## src/rtl/mips_pkg.sv

```systemverilog
// Shared types and constants for the multicycle MIPS memory/decode path.
package mips_pkg;

    typedef enum logic [1:0] {
        StIdle,
        StWait,
        StDone
    } fetch_state_e;

    // Instruction field positions.
    localparam int unsigned OP_HI    = 31;
    localparam int unsigned OP_LO    = 26;
    localparam int unsigned FUNCT_HI = 5;
    localparam int unsigned FUNCT_LO = 0;

    // Wide enough for MEM_LAT-1 with MEM_LAT up to 15.
    localparam int unsigned LAT_CNT_W = 4;

endpackage

```

## src/rtl/instr_reg.sv

```systemverilog
// Instruction register with load enable and opcode/funct field extraction.
module instr_reg
    import mips_pkg::*;
(
    input  logic        clk_i,
    input  logic        rst_i,
    input  logic        load_i,
    input  logic [31:0] data_i,
    output logic [31:0] ir_o,
    output logic [5:0]  opcode_o,
    output logic [5:0]  funct_o
);

    logic [31:0] ir_q;
    logic [31:0] ir_d;

    always_comb begin
        ir_d = ir_q;
        if (load_i) begin
            ir_d = data_i;
        end
    end

    always_ff @(posedge clk_i) begin
        if (rst_i) begin
            ir_q <= '0;
        end else begin
            ir_q <= ir_d;
        end
    end

    assign ir_o     = ir_q;
    assign opcode_o = ir_q[OP_HI:OP_LO];
    assign funct_o  = ir_q[FUNCT_HI:FUNCT_LO];

endmodule

```

## src/rtl/mem_fetch_ctrl.sv

```systemverilog
// Memory access sequencer: one request per access, fixed latency, MDR capture and IR load.
module mem_fetch_ctrl
    import mips_pkg::*;
#(
    parameter int unsigned DATA_W  = 32,
    parameter int unsigned MEM_LAT = 2
) (
    input  logic              clock,
    input  logic              reset,
    input  logic              req_valid,
    input  logic              req_write,
    input  logic              IouD,
    input  logic [DATA_W-1:0] pc,
    input  logic [DATA_W-1:0] alu_out,
    input  logic [DATA_W-1:0] wr_data,
    input  logic              EscreveIR,
    output logic              req_ready,
    output logic              rsp_valid,
    output logic [DATA_W-1:0] mdr,
    output logic [DATA_W-1:0] mem_addr,
    output logic [DATA_W-1:0] mem_wdata,
    output logic              mem_we,
    input  logic [DATA_W-1:0] mem_rdata,
    output logic [31:0]       ir,
    output logic [5:0]        OPcode,
    output logic [5:0]        funct,
    output logic              proto_err,
    output logic              align_err
);

    localparam logic [LAT_CNT_W-1:0] CntInit = LAT_CNT_W'(MEM_LAT - 1);

    fetch_state_e         state_q, state_d;
    logic [LAT_CNT_W-1:0] cnt_q, cnt_d;
    logic [DATA_W-1:0]    addr_q, addr_d;
    logic [DATA_W-1:0]    wdata_q, wdata_d;
    logic [DATA_W-1:0]    mdr_q, mdr_d;
    logic                 we_q, we_d;
    logic                 first_q, first_d;
    logic                 proto_q, proto_d;
    logic                 align_q, align_d;
    logic [DATA_W-1:0]    sel_addr;

    assign sel_addr = IouD ? alu_out : pc;

    always_comb begin
        state_d = state_q;
        cnt_d   = cnt_q;
        addr_d  = addr_q;
        wdata_d = wdata_q;
        mdr_d   = mdr_q;
        we_d    = we_q;
        first_d = first_q;
        proto_d = proto_q;
        align_d = align_q;

        unique case (state_q)
            StIdle: begin
                if (req_valid) begin
                    addr_d  = {sel_addr[DATA_W-1:2], 2'b00};
                    wdata_d = wr_data;
                    we_d    = req_write;
                    cnt_d   = CntInit;
                    first_d = 1'b1;
                    state_d = StWait;
                    if (sel_addr[1:0] != 2'b00) begin
                        align_d = 1'b1;
                    end
                end
            end
            StWait: begin
                first_d = 1'b0;
                if (cnt_q == '0) begin
                    if (!we_q) begin
                        mdr_d = mem_rdata;
                    end
                    state_d = StDone;
                end else begin
                    cnt_d = cnt_q - LAT_CNT_W'(1);
                end
            end
            StDone: begin
                state_d = StIdle;
            end
            default: begin
                state_d = StIdle;
            end
        endcase

        // No queueing: a request outside IDLE is dropped and flagged.
        if (req_valid && (state_q != StIdle)) begin
            proto_d = 1'b1;
        end
    end

    always_ff @(posedge clock) begin
        if (reset) begin
            state_q <= StIdle;
            cnt_q   <= '0;
            addr_q  <= '0;
            wdata_q <= '0;
            mdr_q   <= '0;
            we_q    <= 1'b0;
            first_q <= 1'b0;
            proto_q <= 1'b0;
            align_q <= 1'b0;
        end else begin
            state_q <= state_d;
            cnt_q   <= cnt_d;
            addr_q  <= addr_d;
            wdata_q <= wdata_d;
            mdr_q   <= mdr_d;
            we_q    <= we_d;
            first_q <= first_d;
            proto_q <= proto_d;
            align_q <= align_d;
        end
    end

    assign req_ready = (state_q == StIdle);
    assign rsp_valid = (state_q == StDone);
    assign mem_addr  = addr_q;
    assign mem_wdata = wdata_q;
    assign mem_we    = (state_q == StWait) && first_q && we_q;
    assign mdr       = mdr_q;
    assign proto_err = proto_q;
    assign align_err = align_q;

    instr_reg u_instr_reg (
        .clk_i    (clock),
        .rst_i    (reset),
        .load_i   (EscreveIR),
        .data_i   (mdr_q[31:0]),
        .ir_o     (ir),
        .opcode_o (OPcode),
        .funct_o  (funct)
    );

endmodule
```

## config.mk

```make
export PLATFORM = ihp-sg13g2
export DESIGN_NAME = mem_fetch_ctrl
export DESIGN_NICKNAME = d
export VERILOG_FILES = /design/src/rtl/mips_pkg.sv /design/src/rtl/instr_reg.sv /design/src/rtl/mem_fetch_ctrl.sv
export SDC_FILE = /design/constraint.sdc
export NUM_CORES = 1
export LEC_CHECK = 0
export BUFFER_PORTS_ARGS = -buffer_cell sg13g2_buf_1
export CAP_MARGIN = 30
export CORE_MARGIN = 22
export CORE_UTILIZATION = 30
export DETAILED_ROUTE_END_ITERATION = 10
export PLACE_DENSITY = 0.53
export SYNTH_ARGS = -nofsm -noshare
export SYNTH_HDL_FRONTEND = slang
export SYNTH_SLANG_ARGS = --single-unit
```

## constraint.sdc

```tcl
create_clock -name clock -period 1.35 [get_ports clock]
set_input_delay 0.2025 -clock clock [delete_from_list [all_inputs] [get_ports clock]]
set_output_delay 0.2025 -clock clock [all_outputs]
set_load 0.01 [all_outputs]
```

## ihp-sg13g2_excerpts/config.mk

```make
# Some lines of ihp-sg13g2/config.mk
# The design's config.mk overrides what is set with ?=.
export DONT_USE_CELLS += \
sg13g2_lgcp_1 \
sg13g2_sighold \
sg13g2_slgcp_1 \
sg13g2_dfrbp_2
export IO_PLACER_V ?= Metal2
export IO_PLACER_H ?= Metal3
export CORE_MARGIN ?= 17.5
export PLACE_DENSITY ?= 0.65
export MIN_ROUTING_LAYER    ?= Metal2
export MAX_ROUTING_LAYER    ?= Metal5
```

## ihp-sg13g2_excerpts/tech.lef

```lef
# Some lines of ihp-sg13g2/lef/sg13g2_tech.lef
LAYER Metal1
  TYPE ROUTING ;
  DIRECTION HORIZONTAL ;
  PITCH 0.42 ;
  WIDTH 0.16 ;
END Metal1
LAYER Metal2
  TYPE ROUTING ;
  DIRECTION VERTICAL ;
  PITCH 0.48 ;
  WIDTH 0.20 ;
END Metal2
LAYER Metal3
  TYPE ROUTING ;
  DIRECTION HORIZONTAL ;
  PITCH 0.42 ;
  WIDTH 0.20 ;
END Metal3
LAYER Metal4
  TYPE ROUTING ;
  DIRECTION VERTICAL ;
  PITCH 0.48 ;
  WIDTH 0.20 ;
END Metal4
LAYER Metal5
  TYPE ROUTING ;
  DIRECTION HORIZONTAL ;
  PITCH 0.42 ;
  WIDTH 0.20 ;
END Metal5
# Some lines of ihp-sg13g2/lef/sg13g2_stdcell.lef
SITE CoreSite
  CLASS CORE ;
  SIZE 0.48 BY 3.78 ;
END CoreSite
```

## ihp-sg13g2_excerpts/setRC.tcl

```tcl
# Some lines of ihp-sg13g2/setRC.tcl
# Resistance in kohm and capacitance in pF, per um of wire. Final timing uses extracted values instead.
set_layer_rc -layer Metal2 -resistance 2.53519E-03 -capacitance 1.69121E-04
set_layer_rc -layer Metal3 -resistance 1.54329E-03 -capacitance 1.82832E-04
set_layer_rc -layer Metal4 -resistance 6.31424E-04 -capacitance 1.66454E-04
set_layer_rc -layer Metal5 -resistance 6.84051E-04 -capacitance 8.57431E-05
set_wire_rc -signal -resistance 2.07259E-03 -capacitance 1.73072E-04
set_wire_rc -clock -resistance 2.48603E-03 -capacitance 1.44812E-04
```

## ihp-sg13g2_excerpts/cells.lib

```liberty
/* An excerpt, not the whole library; the values are those that the flow read. It holds, for a
   selection of cell families, the type with the most total area after synthesis of run 1. Some
   cells of the worst setup path after synthesis of run 1 are included. Some of that path's arcs
   have their delay table, with only the index points near the path's slews and loads. Where several
   tables fit an arc's edges, the slowest sets its delay; tables that set no delay on this path are
   left out. Other cells, attributes and tables are omitted. */
/* ihp-sg13g2/lib/sg13g2_stdcell_typ_1p20V_25C.lib */
library (sg13g2_stdcell_typ_1p20V_25C) {
  delay_model : table_lookup;
  capacitive_load_unit (1,pf);
  leakage_power_unit : "1pW";
  time_unit : "1ns";
  voltage_unit : "1V";
  nom_temperature : 25;
  nom_voltage : 1.2;
  operating_conditions (sg13g2_stdcell_typ_1p20V_25C) {
    process : 1;
    temperature : 25;
    voltage : 1.2;
  }
  lu_table_template (TIMING_DELAY_7x7ds1) {
    variable_1 : input_net_transition;
    variable_2 : total_output_net_capacitance;
  }
  cell (sg13g2_a21oi_1) {
    area : 9.072;
    cell_leakage_power : 114.477;
    pin (Y) {
      direction : "output";
      function : "!((A1*A2)+B1)";
      max_capacitance : 0.3;
    }
    pin (A1) {
      direction : "input";
      capacitance : 0.00301392;
    }
    pin (A2) {
      direction : "input";
      capacitance : 0.00304949;
    }
    pin (B1) {
      direction : "input";
      capacitance : 0.00287829;
    }
  }
  cell (sg13g2_buf_1) {
    area : 7.2576;
    cell_leakage_power : 110.317;
    pin (X) {
      direction : "output";
      function : "A";
      max_capacitance : 0.3;
    }
    pin (A) {
      direction : "input";
      capacitance : 0.00226339;
    }
  }
  cell (sg13g2_buf_4) {
    area : 14.5152;
    pin (X) {
      direction : "output";
      function : "A";
      max_capacitance : 1.2;
      timing () {
        related_pin : "A";
        timing_sense : positive_unate;
        timing_type : combinational;
        cell_fall (TIMING_DELAY_7x7ds1) {
          index_1 ("0.0186, 0.0966");
          index_2 ("0.001, 0.0936");
          values ( \
            "0.0624446, 0.126646", \
            "0.0998451, 0.165055" \
          );
        }
      }
    }
    pin (A) {
      direction : "input";
      capacitance : 0.00370215;
    }
  }
  cell (sg13g2_buf_8) {
    area : 23.5872;
    pin (X) {
      direction : "output";
      function : "A";
      max_capacitance : 2.4;
      timing () {
        related_pin : "A";
        timing_sense : positive_unate;
        timing_type : combinational;
        cell_rise (TIMING_DELAY_7x7ds1) {
          index_1 ("0.0966, 0.174, 0.3294, 0.6408");
          index_2 ("0.001, 0.1872");
          values ( \
            "0.0936785, 0.167695", \
            "0.118276, 0.194256", \
            "0.153844, 0.234287", \
            "0.202884, 0.292883" \
          );
        }
      }
    }
    pin (A) {
      direction : "input";
      capacitance : 0.00856578;
    }
  }
  cell (sg13g2_dfrbpq_1) {
    area : 48.9888;
    cell_leakage_power : 510.516;
    pin (Q) {
      direction : "output";
      function : "IQ";
      max_capacitance : 0.3;
      timing () {
        related_pin : "CLK";
        timing_sense : non_unate;
        timing_type : rising_edge;
        cell_fall (TIMING_DELAY_7x7ds1) {
          index_1 ("0.0186, 0.0966");
          index_2 ("0.001, 0.0234");
          values ( \
            "0.154285, 0.209118", \
            "0.191894, 0.246853" \
          );
        }
      }
    }
    pin (CLK) {
      direction : "input";
      capacitance : 0.00276968;
    }
    pin (D) {
      direction : "input";
      capacitance : 0.00141962;
    }
    pin (RESET_B) {
      direction : "input";
      capacitance : 0.00508666;
    }
    ff (IQ,IQN) {
      clear : "RESET_B'";
      clocked_on : "CLK";
      next_state : "D";
    }
  }
  cell (sg13g2_mux2_1) {
    area : 18.144;
    cell_leakage_power : 246.339;
    pin (X) {
      direction : "output";
      function : "(!S*A0)+(S*A1)";
      max_capacitance : 0.3;
      timing () {
        related_pin : "S";
        timing_sense : negative_unate;
        timing_type : combinational;
        when : "(A0 * !A1)";
        cell_fall (TIMING_DELAY_7x7ds1) {
          index_1 ("0.0186, 0.0966");
          index_2 ("0.001, 0.0234, 0.039");
          values ( \
            "0.138607, 0.204684, 0.240811", \
            "0.171992, 0.237997, 0.274246" \
          );
        }
      }
    }
    pin (A0) {
      direction : "input";
      capacitance : 0.00278055;
    }
    pin (A1) {
      direction : "input";
      capacitance : 0.00288461;
    }
    pin (S) {
      direction : "input";
      capacitance : 0.00505031;
    }
  }
  cell (sg13g2_nor2b_1) {
    area : 9.072;
    cell_leakage_power : 130.258;
    pin (Y) {
      direction : "output";
      function : "!(A+!B_N)";
      max_capacitance : 0.3;
    }
    pin (A) {
      direction : "input";
      capacitance : 0.00292348;
    }
    pin (B_N) {
      direction : "input";
      capacitance : 0.00226593;
    }
  }
  cell (sg13g2_nor3_2) {
    area : 16.3296;
    pin (Y) {
      direction : "output";
      function : "!(A+B+C)";
      max_capacitance : 0.6;
      timing () {
        related_pin : "C";
        timing_sense : negative_unate;
        timing_type : combinational;
        cell_rise (TIMING_DELAY_7x7ds1) {
          index_1 ("0.0186, 0.0966, 0.174");
          index_2 ("0.001, 0.0468");
          values ( \
            "0.0462979, 0.253526", \
            "0.0695274, 0.282839", \
            "0.0837911, 0.313448" \
          );
        }
      }
    }
    pin (A) {
      direction : "input";
      capacitance : 0.00575969;
    }
    pin (B) {
      direction : "input";
      capacitance : 0.0057518;
    }
    pin (C) {
      direction : "input";
      capacitance : 0.00557185;
    }
  }
  cell (sg13g2_or4_1) {
    area : 14.5152;
    pin (X) {
      direction : "output";
      function : "(A+B+C+D)";
      max_capacitance : 0.3;
      timing () {
        related_pin : "B";
        timing_sense : positive_unate;
        timing_type : combinational;
        cell_fall (TIMING_DELAY_7x7ds1) {
          index_1 ("0.0186, 0.0966, 0.174");
          index_2 ("0.001, 0.0234, 0.039");
          values ( \
            "0.181325, 0.268258, 0.309495", \
            "0.207851, 0.294941, 0.336359", \
            "0.227657, 0.315357, 0.35701" \
          );
        }
      }
    }
    pin (A) {
      direction : "input";
      capacitance : 0.00258785;
    }
    pin (B) {
      direction : "input";
      capacitance : 0.00249715;
    }
    pin (C) {
      direction : "input";
      capacitance : 0.00246439;
    }
    pin (D) {
      direction : "input";
      capacitance : 0.00238229;
    }
  }
}
```

## Word-level counts from Yosys, hierarchy flattened

Cells that the tools add are included.

| operators by class | value |
|---|---|
| add/sub/neg operators | 1 |
| equal/unequal tests | 5 |
| bitwise logic cells | 1 |
| muxes and demuxes | 9 |
| reduce and logical (&&, ||, !) cells | 14 |

Operator list:

| operator | count |
|---|---|
| 32-bit two-way mux | 1 |
| 3-bit AND reduction | 3 |
| 4-bit two-way mux | 2 |
| 4-bit case mux with 2 select lines | 1 |
| 2-bit inequality test (second input constant) | 3 |
| 2-bit AND reduction | 3 |
| 2-bit nonzero test | 3 |
| 4-bit logical NOT | 1 |
| 2-bit two-way mux | 2 |
| 2-bit case mux with 2 select lines | 1 |
| 4-bit by 1-bit subtractor with 4-bit output (second input constant) | 1 |
| 1-bit logical AND | 3 |
| 2-bit by 1-bit equality test with 1-bit output (second input constant) | 1 |
| 2-bit equality test (second input constant) | 1 |
| 2-bit logical NOT | 1 |
| 1-bit case mux with 2 select lines | 1 |
| 1-bit two-way mux | 1 |
| 1-bit NOT | 1 |

| word-level totals | value |
|---|---|
| input port bits | 134 |
| flip-flop bits (word level) | 136 |
| output and inout bits | 145 |

## Logic depth before layout (Yosys ltp)

Gate-level depths: netlist of run 1.

| logic depth | value |
|---|---|
| word-level depth | 3 |
| gate-level depth with buffers | 6 |
| gate-level depth less buffers | 4 |

## Hierarchy

Synthesis of run 1 repeated with hierarchy kept, for this count alone.

| second synthesis, totals | value |
|---|---|
| cell total of the unflattened synthesis | 670 |
| area, all modules | 12316.1 µm² |

Modules (own cells, without submodules):

| module | sequential area each (µm²) | instances | cells each | area each (µm²) |
|---|---|---|---|---|
| mem_fetch_ctrl | 5094.8 | 1 | 518 | 9395.0 |
| instr_reg | 1567.6 | 1 | 152 | 2921.2 |

## Least setup slack after synthesis of run 1

No wires, ideal clock.

| timing path | value |
|---|---|
| kind | reg-to-reg |
| start point | register cnt_q[0] |
| end point | register mdr_q[10], in the netlist mdr[10] |
| cell stages (with the launch flop) | 6 |
| data required time | 1.228 ns |
| slack | 0.244 ns |
| arrival | 0.984 ns |
| setup time | 0.122 ns |
| path buffers | 2 |
| cells stage by stage | dfrbpq_1 -> or4_1 -> buf_4 -> nor3_2 -> buf_8 -> mux2_1 |

| on the way | value |
|---|---|
| longest elaborated chain between the ends | 2 |

RTL lines:

| item | line | RTL |
|---|---|---|
| start, declared | mem_fetch_ctrl.sv:34 | `logic [LAT_CNT_W-1:0] cnt_q, cnt_d;` |
| start signal, assigned | mem_fetch_ctrl.sv:109 | `cnt_q <= cnt_d;` |
| 4-bit logical NOT | mem_fetch_ctrl.sv:73 | `if (cnt_q == '0) begin` |
| 3-bit AND reduction (no source line) | - |  |
| end signal, assigned | mem_fetch_ctrl.sv:112 | `mdr_q <= mdr_d;` |
| end, declared | mem_fetch_ctrl.sv:37 | `logic [DATA_W-1:0] mdr_q, mdr_d;` |

No other way between the ends.
A chain may end at the register's enable or synchronous reset.

## Final worst setup path of run 1

| timing path | value |
|---|---|
| start point | register state_q[1] |
| end point | output port req_ready |

| on the way | value |
|---|---|
| longest elaborated chain between the ends | 1 |

RTL lines:

| item | line | RTL |
|---|---|---|
| start, declared | mem_fetch_ctrl.sv:33 | `fetch_state_e state_q, state_d;` |
| start signal, assigned | mem_fetch_ctrl.sv:98 | `state_q <= StIdle;` |
| start signal, assigned | mem_fetch_ctrl.sv:108 | `state_q <= state_d;` |
| 2-bit logical NOT | mem_fetch_ctrl.sv:120 | `assign req_ready = (state_q == StIdle);` |
| end, declared | mem_fetch_ctrl.sv:17 | `output logic req_ready,` |

No other way between the ends.

## The excerpt's cells in the synthesized netlist of run 1

Instances and area:

| cell | count | area (µm²) |
|---|---|---|
| dfrbpq_1 | 136 | 6662.5 |
| mux2_1 | 60 | 1088.6 |
| a21oi_1 | 99 | 898.1 |
| nor2b_1 | 65 | 589.7 |
| buf_1 | 69 | 500.8 |
| buf_8 | 3 | 70.8 |
| nor3_2 | 1 | 16.3 |
| buf_4 | 1 | 14.5 |
| or4_1 | 1 | 14.5 |
| types not in the excerpt (17) | 234 | 2090.2 |
| all cells | 669 | 11946.0 |

## Worst setup path after synthesis of run 1, arc by arc

No wires, ideal clock.

| launch | value |
|---|---|
| kind | reg-to-reg |
| launch clock arrival | 0.0000 ns |

Arc by arc:

| cell | timing arc | transitions | input slew (ns) | fanout | load capacitance (pF) | arc delay (ns) | output arrival (ns) |
|---|---|---|---|---|---|---|---|
| dfrbpq_1 | CLK to Q | rise to fall | 0.0000 | 5 | 0.0142 | 0.1775 | 0.1775 |
| or4_1 | B to X | fall to fall | 0.0522 | 1 | 0.0036 | 0.2026 | 0.3801 |
| buf_4 | A to X | fall to fall | 0.0438 | 4 | 0.0140 | 0.0836 | 0.4637 |
| nor3_2 | C to Y | fall to rise | 0.0267 | 5 | 0.0363 | 0.2089 | 0.6726 |
| buf_8 | A to X | rise to rise | 0.2591 | 10 | 0.0510 | 0.1588 | 0.8314 |
| mux2_1 | S to X | rise to fall | 0.0483 | 1 | 0.0014 | 0.1526 | 0.9840 |

| at the end point | value |
|---|---|
| arrival | 0.9840 ns |
| data required time | 1.2282 ns |
| slack | 0.2442 ns |

==> impl_metrics.py, run 1 <==
metrics = {
    "status": {
        "status": "finished, violations left",
        "violations": "max-fanout violations",
    },
    "setup_path": {
        "crit_path_end_kind": "primary output",
        "path_class": "register to primary output",
        "path_max_fanout": 8,
        "max_stage_delay_ns": 0.20,
        "arrival_ns": 1.04,
        "cp_data_required_time_ns": 1.15,
        "start_kind": "register",
        "crit_chain": "or2_1, inv_2, buf_4, buf_1",
        "slowest_stage": "dfrbpq_1",
    },
    "yosys": {
        "synth_cell_types": 26,
        "synth-compound-area-share": 0.108,
        "syn_avg_cell_area_um2": 17.9,
        "synth_area_um2": 11900,
        "synth_comb_area_leader": "simple AND/OR/NAND/NOR gates",
        "synth-simple-area-share": 0.183,
        "synthXorXnorAreaFrac": 0,
        "ys_ff_latch": 136,
        "synth.area.top_cells": "dfrbpq_1, mux2_1, a21oi_1",
        "synth_top_area_share": 0.558,
        "ys_seq_area_frac": 0.558,
        "yosys_warnings": 1,
        "synth_cells": 669,
        "yosys.area.top_type": "dfrbpq_1",
        "muxShareOfSynthArea": 0.0945,
    },
    "pwr": {
        "ir_worst_vdd_v": 0.0263,
        "total_power_uw": 12000,
        "power_density_nw_per_um2": 694,
        "leakagePower_uw": 1.46,
    },
    "sta": {
        "worstMarginPinSlew_ns": 0.186,
        "hold_viol_final": 0,
        "worst_hold_slack_ns": 0.0274,
        "drv_slew": 0,
        "min_period_over_period": 0.919,
        "setup_tns_ns": 0,
        "rsz0062_at_grt": "false",
        "setup_violations": 0,
        "drv_fanout": 1,
        "period_minus_slack_ns": 1.24,
        "slew_headroom": 0.926,
        "finClkSkew_ns": 0.0119,
        "fmax_mhz": 806,
    },
    "clocking": {
        "cts-htree-levels": 5,
        "clk_pin_slew_ns": 0.03,
        "clk_path_buf_depth": 3,
        "cts_buffers": 49,
        "insertion_delay_ns": 0.37,
        "cts_tree": "done",
        "clockRootBuffer": "buf_8",
        "cts_sinks": 136,
    },
    "floorplan": {
        "taps": 0,
        "die-area_um2": 59300,
        "io_pins": 279,
        "start_util": 0.305,
        "die-height_um": 244,
        "core_um2": 39200,
        "rows": 52,
        "dieWidth_um": 244,
    },
    "grt": {
        "grt_pass1_vias": 6760,
        "grt_pass1_wl_mm": 47.5,
        "antenna_found_initial": 0,
        "grt_max_degree": 17,
        "globalRouteTotalUtil": 0.0714,
        "overflow": 0,
    },
    "detailed_routing": {
        "firstDrtPassIters": 4,
        "wl_per_cell_um": 26.2,
        "num_vias": 6072,
        "ant_nets": 0,
        "route.detailed.drc": 0,
        "viasPerCell": 5.06,
        "drt_wl_total_mm": 31.5,
        "drtIter0Drc": 219,
    },
    "placement": {
        "post-dp-hpwl_mm": 25.6,
        "port_buffers": 276,
        "place_congestion": 0.597,
    },
    "layout": {
        "drive_gt1_frac": 0.0658,
        "antenna_cells": 0,
        "area.growth.synth_to_final_pct": 44.4,
        "nets": 1329,
    },
    "hold_path": {
        "hp-class": "primary input to register",
    },
    "job": {
        "cap_viol_max_count": 0,
    },
}
[layout by cell type, fill, tap and decap left out, types with 2 or more instances in the layout]
| master | synthesis | routed |
|---|---|---|
| a21o_1 | 3 | 3 |
| a21oi_1 | 99 | 99 |
| a221oi_1 | 3 | 3 |
| and4_1 | 2 | 2 |
| buf_1 | 69 | 364 |
| buf_16 | 0 | 16 |
| buf_2 | 5 | 18 |
| buf_4 | 1 | 4 |
| buf_8 | 3 | 36 |
| dfrbpq_1 | 136 | 136 |
| dlygate4sd3_1 | 0 | 28 |
| inv_1 | 6 | 13 |
| mux2_1 | 60 | 60 |
| mux2_2 | 2 | 2 |
| nand2_1 | 35 | 35 |
| nand2b_1 | 36 | 36 |
| nand3_1 | 35 | 35 |
| nor2_1 | 5 | 5 |
| nor2b_1 | 65 | 64 |
| nor3_1 | 63 | 63 |
| o21ai_1 | 34 | 34 |
| tiehi | 1 | 136 |
| tielo | 1 | 2 |
[cell type report]
cell class / count / area (um2)
Inverter: 6 / 34.5
Fill cell: 2405 / 21900
Clock inverter: 8 / 43.5
Multi-Input combinational cell: 447 / 4610
Clock buffer: 49 / 1500
Tie cell: 138 / 1000
Timing Repair Buffer: 417 / 3390
Sequential cell: 136 / 6660
[cell families (layout without fill, tap and decap cells)]
logic type	Yosys count	count (layout)
flops	136	136
buf+inv	84	480
simple gates	246	246
compound gates	139	139
mux	62	62
other cells	2	138
[synth_stat cells]
master and count:
nor3_1 63, a21o_1 3, and4_1 2, buf_8 3
dfrbpq_1 136, buf_1 69, nand2_1 35, mux2_1 60
nand4_1 1, a221oi_1 3, nand2b_1 36, or2_1 1
buf_2 5, nor2b_1 65, nor2_1 5, or4_1 1
and3_1 1, o21ai_1 34, mux2_2 2, nor3_2 1
tielo 1, a21oi_1 99, buf_4 1, nand3_1 35
tiehi 1, inv_1 6
[critical path: cells and delay by family (launching register included)]
kind	cells	cell delay, ns
AND/OR/NAND/NOR	1	0.13
buffers and inverters	3	0.34
flip-flops	1	0.20
[registers in the layout, indices dropped and copies added (netlist names)]
name              flops
state_q               2
mem_addr             30
align_err             1
cnt_q                 4
mdr                  32
we_q                  1
u_instr_reg.ir_o     32
proto_err             1
mem_wdata            32
first_q               1
[per-stage QoR]
| stage | utilization | cell area (um2) | setup slack, ns | instances |
|---|---|---|---|---|
| after floorplan | - | 12900 | 0.244 | 805 |
| after global placement | 0.388 | 15200 | 0.199 | 1113 |
| after detailed placement | 0.389 | 15200 | 0.199 | 1115 |
| after CTS | 0.440 | 17200 | 0.0420 | 1200 |
| after global routing | 0.440 | 17200 | 0.00376 | 1201 |
| final | 0.440 | 17200 | 0.110 | 1201 |
[layer usage]
| layer | wire [um] | track usage | vias to the layer above |
|---|---|---|---|
| Metal5 | 0 | 0 | - |
| Metal1 | - | - | 3319 |
| Metal4 | 161 | 0 | 0 |
| Metal2 | 16300 | 0.167 | 2723 |
| Metal3 | 15100 | 0.123 | 30 |
[power by group]
group	internal (uW)	switching, uW
clock network	3530	1480
registers	5770	91.1
logic	512	591
total	9810	2160
[worst paths after layout]
check | from | endpoint | slack (ns) | cells past startpoint
worst max-delay path | state_q[1]$_SDFFE_PP0P_ | req_ready | 0.11 | 4
worst min-delay path | wr_data[7] | mem_wdata[7]$_SDFFE_PP0P_ | 0.03 | 3
worst max register to register | state_q[1]$_SDFFE_PP0P_ | mem_wdata[3]$_SDFFE_PP0P_ | 0.16 | 6
worst min register to register | align_err$_SDFFE_PP0P_ | align_err$_SDFFE_PP0P_ | 0.28 | 2
[repair_timing]
item	CTS	global route
endpoints found under the setup margin	2	2
setup buffers	0	1
hold endpoints to repair	28	0
hold buffers	28	0
gates cloned	0	0
resized for setup	3	1
Note: power is estimated with default switching activity, not from simulation.
==> run 2, diff against run 1 <==
--- a/config.mk
+++ b/config.mk
@@ -9,6 +9,7 @@
 export CAP_MARGIN = 30
 export CORE_MARGIN = 22
 export CORE_UTILIZATION = 30
+export CTS_BUF_LIST = sg13g2_buf_8
 export DETAILED_ROUTE_END_ITERATION = 10
 export PLACE_DENSITY = 0.53
 export SYNTH_ARGS = -nofsm -noshare
==> run 2 against run 1 <==
Effect of this change: the flow still finishes with violations (max-fanout violations); die area unchanged; final cell count decreased by 2.4%; setup slack improved by 0.049 ns; clock skew decreased by 0.0034 ns; wire length decreased by 1.2%; largest power group unchanged.
==> impl_metrics.py, run 2 (same netlist as run 1, synthesis figures left out) <==
metrics = {
    "clocking": {
        "hold_buffers": 0,
        "insertion_delay_ns": 0.30,
        "clk_pin_slew_ns": 0.03,
        "cts_resized": 0,
        "clockRootBuffer": "buf_8",
        "cts_buffers": 49,
        "postCtsSetupRepairBufs": 0,
        "clk_path_buf_depth": 3,
        "cts_tree": "done",
        "cts-htree-levels": 5,
        "cts_sinks": 136,
    },
    "sta": {
        "rsz0062_at_grt": "false",
        "setup_tns_ns": 0,
        "worstMarginPinSlew_ns": 0.188,
        "hold_viol_final": 0,
        "drv_fanout": 1,
        "setup_violations": 0,
        "min_period_over_period": 0.882,
        "worst_slack_ns": 0.159,
        "finClkSkew_ns": 0.00850,
        "drv_slew": 0,
        "slew_headroom": 0.925,
        "period_minus_slack_ns": 1.19,
        "fmax_mhz": 840,
        "worst_hold_slack_ns": 0.0724,
    },
    "floorplan": {
        "start_util": 0.305,
        "io_pins": 279,
        "die-height_um": 244,
        "rows": 52,
        "taps": 0,
        "dieWidth_um": 244,
        "core_um2": 39200,
        "die-area_um2": 59300,
    },
    "detailed_routing": {
        "route.detailed.drc": 0,
        "drtIter0Drc": 200,
        "wl_per_cell_um": 26.5,
        "metal2Wirelength_mm": 16.0,
        "viasPerCell": 5.08,
        "drt_wl_total_mm": 31.1,
        "ant_nets": 0,
        "firstDrtPassIters": 4,
        "metal4WireLength_um": 209,
        "num_vias": 5954,
        "dr_wl_metal3_mm": 14.9,
    },
    "setup_path": {
        "arrival_ns": 1.36,
        "max_stage_delay_ns": 0.23,
        "slowest_stage": "buf_1",
        "critical_path.top_delay_family": "buffers and inverters",
        "cpMostUsedCell": "buf_1",
        "cp_data_required_time_ns": 1.52,
        "crit_path_end_kind": "register",
        "crit_chain": "or2_1, buf_2, buf_1, buf_1, o21ai_1, a21oi_1",
        "path_max_fanout": 8,
        "path_class": "register to register",
        "crit_buf_inv": 3,
        "start_kind": "register",
    },
    "job": {
        "cap_viol_max_count": 0,
    },
    "layout": {
        "final_cell_area_um2": 16400,
        "post-route-util": 0.420,
        "final_common_cell": "buf_1",
        "drive_gt1_frac": 0.0674,
        "area.growth.synth_to_final_pct": 37.5,
        "mostFrequentLayoutCells": "buf_1, dfrbpq_1, tiehi",
        "nets": 1300,
        "antenna_cells": 0,
    },
    "status": {
        "status": "finished, violations left",
        "violations": "max-fanout violations",
    },
    "placement": {
        "post-dp-hpwl_mm": 25.6,
        "dp_slack_ns": 0.199,
        "place_area_um2": 15200,
        "port_buffers": 276,
        "place_congestion": 0.597,
    },
    "pwr": {
        "ir_worst_vdd_v": 0.0222,
        "power_density_nw_per_um2": 664,
        "leakagePower_uw": 1.50,
    },
    "grt": {
        "globalRouteTotalUtil": 0.0707,
        "grt_max_degree": 17,
        "antenna_found_initial": 0,
        "grt_pass1_wl_mm": 46.9,
        "overflow": 0,
        "grt_pass1_vias": 6657,
    },
    "hold_path": {
        "hp-class": "primary input to register",
    },
}
[run 2: final timing paths]
path | from | end | slack (ns) | cells past startpoint
setup / recovery | state_q[1]$_SDFFE_PP0P_ | mem_wdata[3]$_SDFFE_PP0P_ | 0.16 | 6
hold / removal | wr_data[1] | mem_wdata[1]$_SDFFE_PP0P_ | 0.07 | 3
setup reg to reg | state_q[1]$_SDFFE_PP0P_ | mem_wdata[3]$_SDFFE_PP0P_ | 0.16 | 6
hold reg to reg | align_err$_SDFFE_PP0P_ | align_err$_SDFFE_PP0P_ | 0.28 | 2
[run 2: layout make-up]
type                       instances  area [um2]
inverter                           6        34.5
clock buffer                      49        1160
tie                              138        1000
fill                            2462       22700
sequential                       136        6660
timing repair buffer             388        2920
clock inverter                     8        43.5
multi-input combinational        447        4610
[run 2: metrics by stage]
step	total power (uW)	cells
5_1_grt	11400	1172
3_3_place_gp	6960	1113
3_5_place_dp	6960	1115
4_1_cts	11000	1172
2_1_floorplan	6510	805
6_report	10900	1172
[run 2: per-layer routing]
metal   vias up  global-route usage  part of all wire
Metal1     3267                   -                 -
Metal2     2650               0.166              0.51
Metal5        -                   0          0.000096
Metal4        2                   0            0.0067
Metal3       35               0.122              0.48
[run 2: power breakdown]
part           total [uW]  internal [uW]  switching [uW]
combinational        1050            466             582
clock                4000           2670            1330
sequential           5860           5770            91.0
[run 2: tightest hold or removal path, cell delays in order]
cell and delay (ns):
buf_1 0.05, nand3_1 0.03, a21oi_1 0.05
==> run 3, diff against run 2 <==
--- a/config.mk
+++ b/config.mk
@@ -11,7 +11,7 @@
 export CORE_UTILIZATION = 30
 export CTS_BUF_LIST = sg13g2_buf_8
 export DETAILED_ROUTE_END_ITERATION = 10
-export PLACE_DENSITY = 0.53
+export GPL_TIMING_DRIVEN = 0
 export SYNTH_ARGS = -nofsm -noshare
 export SYNTH_HDL_FRONTEND = slang
 export SYNTH_SLANG_ARGS = --single-unit
==> run 3 against run 2 <==
Effect of this change: the run still ends with max-fanout violations unresolved; utilization rose by 0.47 points; count of clock-buffer cells in the layout is the same; wire length up 12%; sequential cell count did not move; sequential power about the same; clock power about the same; critical path depth grew 1.
==> impl_metrics.py, run 3 (same netlist as run 1, synthesis figures left out) <==
metrics = {
    "status": {
        "status": "finished, violations left",
        "violations": "max-fanout violations",
    },
    "setup_path": {
        "crit_path_end_kind": "register",
        "start_kind": "register",
        "max_stage_delay_ns": 0.21,
        "path_max_fanout": 8,
        "path_class": "register to register",
        "cp_data_required_time_ns": 1.52,
        "slowest_stage": "or4_1",
        "arrival_ns": 1.45,
        "crit_chain": "or4_1, buf_4, nor3_2, buf_8, buf_8, buf_2, mux2_1",
        "cpMostUsedCell": "buf_8",
    },
    "pwr": {
        "p_int_uw": 8930,
        "switchingPower_uw": 2070,
        "p_sw_frac": 0.188,
        "leakagePower_uw": 1.48,
        "ir_worst_vdd_v": 0.0112,
        "seqPwrFrac": 0.533,
        "clkPwrFrac": 0.365,
        "power_density_nw_per_um2": 662,
        "power_frac_comb": 0.102,
        "total_power_uw": 11000,
    },
    "grt": {
        "antenna_found_initial": 0,
        "grt_pass1_vias": 6609,
        "grt_pass1_wl_mm": 50.4,
        "globalRouteTotalUtil": 0.0771,
        "overflow": 0,
        "grt_max_degree": 17,
    },
    "floorplan": {
        "taps": 0,
        "die-height_um": 244,
        "start_util": 0.305,
        "rows": 52,
        "die-area_um2": 59300,
        "io_pins": 279,
        "core_um2": 39200,
        "dieWidth_um": 244,
    },
    "layout": {
        "stdcell_count": 1196,
        "drive_gt1_frac": 0.0669,
        "antenna_cells": 0,
        "multiInputGateArea_um2": 4600,
        "area.growth.synth_to_final_pct": 39.0,
        "regArea_um2": 6660,
        "nets": 1324,
        "nFillCells": 2479,
        "mostFrequentLayoutCells": "buf_1, dfrbpq_1, tiehi",
        "final_common_cell": "buf_1",
    },
    "placement": {
        "post-dp-hpwl_mm": 28.8,
        "place_congestion": 0.615,
        "port_buffers": 272,
        "dp_slack_ns": -0.503,
        "dp_cells": 1138,
    },
    "detailed_routing": {
        "route.detailed.drc": 0,
        "num_vias": 6199,
        "dr_wl_metal3_mm": 15.8,
        "firstDrtPassIters": 4,
        "drtIter0Drc": 259,
        "viasPerCell": 5.18,
        "metal2Wirelength_mm": 18.2,
        "metal4WireLength_um": 723,
        "ant_nets": 0,
        "wl_per_cell_um": 29.0,
        "drt_wl_total_mm": 34.7,
    },
    "clocking": {
        "clk_pin_slew_ns": 0.03,
        "clk_path_buf_depth": 3,
        "cts-htree-levels": 5,
        "clockRootBuffer": "buf_8",
        "cts_sinks": 136,
        "insertion_delay_ns": 0.30,
        "hold_buffers": 0,
        "cts_tree": "done",
        "cts_buffers": 49,
    },
    "job": {
        "cap_viol_max_count": 0,
    },
    "sta": {
        "worst_hold_slack_ns": 0.0709,
        "fmax_mhz": 784,
        "slew_headroom": 0.908,
        "drv_fanout": 1,
        "min_period_over_period": 0.944,
        "worstMarginPinSlew_ns": 0.231,
        "finClkSkew_ns": 0.00599,
        "period_minus_slack_ns": 1.27,
        "hold_viol_final": 0,
        "drv_slew": 0,
        "setup_tns_ns": 0,
        "setup_violations": 0,
        "worst_slack_ns": 0.0752,
    },
    "hold_path": {
        "hp-class": "primary input to register",
    },
}
[run 3: changes by cell type in the layout (fill, tap and decap cells not counted)]
cell and change:
buf_1 +22, buf_2 +2, buf_4 -1, buf_8 +1, nor2b_1 +1, nor2b_2 -1
[run 3: metal layers]
metal	global-route usage	part of all wire	up-vias
Metal2	0.189	0.52	2810
Metal3	0.126	0.46	77
Metal4	0	0.021	0
Metal5	0	0	-
Metal1	-	-	3312
[run 3: through the flow]
| stage | area, um2 | utilization |
|---|---|---|
| 4_1_cts | 16600 | 0.424 |
| 6_report | 16600 | 0.424 |
| 2_1_floorplan | 12900 | - |
| 3_5_place_dp | 15300 | 0.392 |
| 3_3_place_gp | 14900 | 0.381 |
| 5_1_grt | 16600 | 0.424 |
[run 3: power by group through the flow]
stage / Clock (uW) / Combinational, uW / Sequential [uW]
after detailed placement: 0 / 1110 / 5900
final: 4010 / 1120 / 5860
after floorplan: 0 / 584 / 5930
after global routing: 4290 / 1240 / 5880
after CTS: 4090 / 1130 / 5860
after global placement: 0 / 1030 / 5890
[run 3: worst paths after layout]
kind	start	end	slack, ns	cells past startpoint
worst min-delay path	wr_data[13]	mem_wdata[13]$_SDFFE_PP0P_	0.07	3
worst min register to register	align_err$_SDFFE_PP0P_	align_err$_SDFFE_PP0P_	0.28	2
worst max-delay path	cnt_q[0]$_SDFFE_PP0P_	mdr[13]$_SDFFE_PP0P_	0.08	7
worst max register to register	cnt_q[0]$_SDFFE_PP0P_	mdr[13]$_SDFFE_PP0P_	0.08	7
[run 3: what timing repair did]
action | in CTS | in global routing
pin swaps | 1 | 0
setup buffers | 1 | 0
setup endpoints to repair | 61 | 44
endpoints found under the hold margin | 0 | 0
gates resized for setup | 11 | 8
[run 3: layout make-up]
cell class	count	area share
Sequential cell	136	0.401
Clock buffer	49	0.0696
Inverter	6	0.00208
Clock inverter	8	0.00262
Buffer	78	0.0382
Tie cell	138	0.0603
Multi-Input combinational cell	447	0.277
Timing Repair Buffer	334	0.149
[run 3: worst max-delay path: cells and delay by family, from the launching register on]
family	cells	cell delay [ns]
buffers and inverters	4	0.43
multiplexers	1	0.20
AND/OR/NAND/NOR	2	0.32
flip-flops	1	0.20
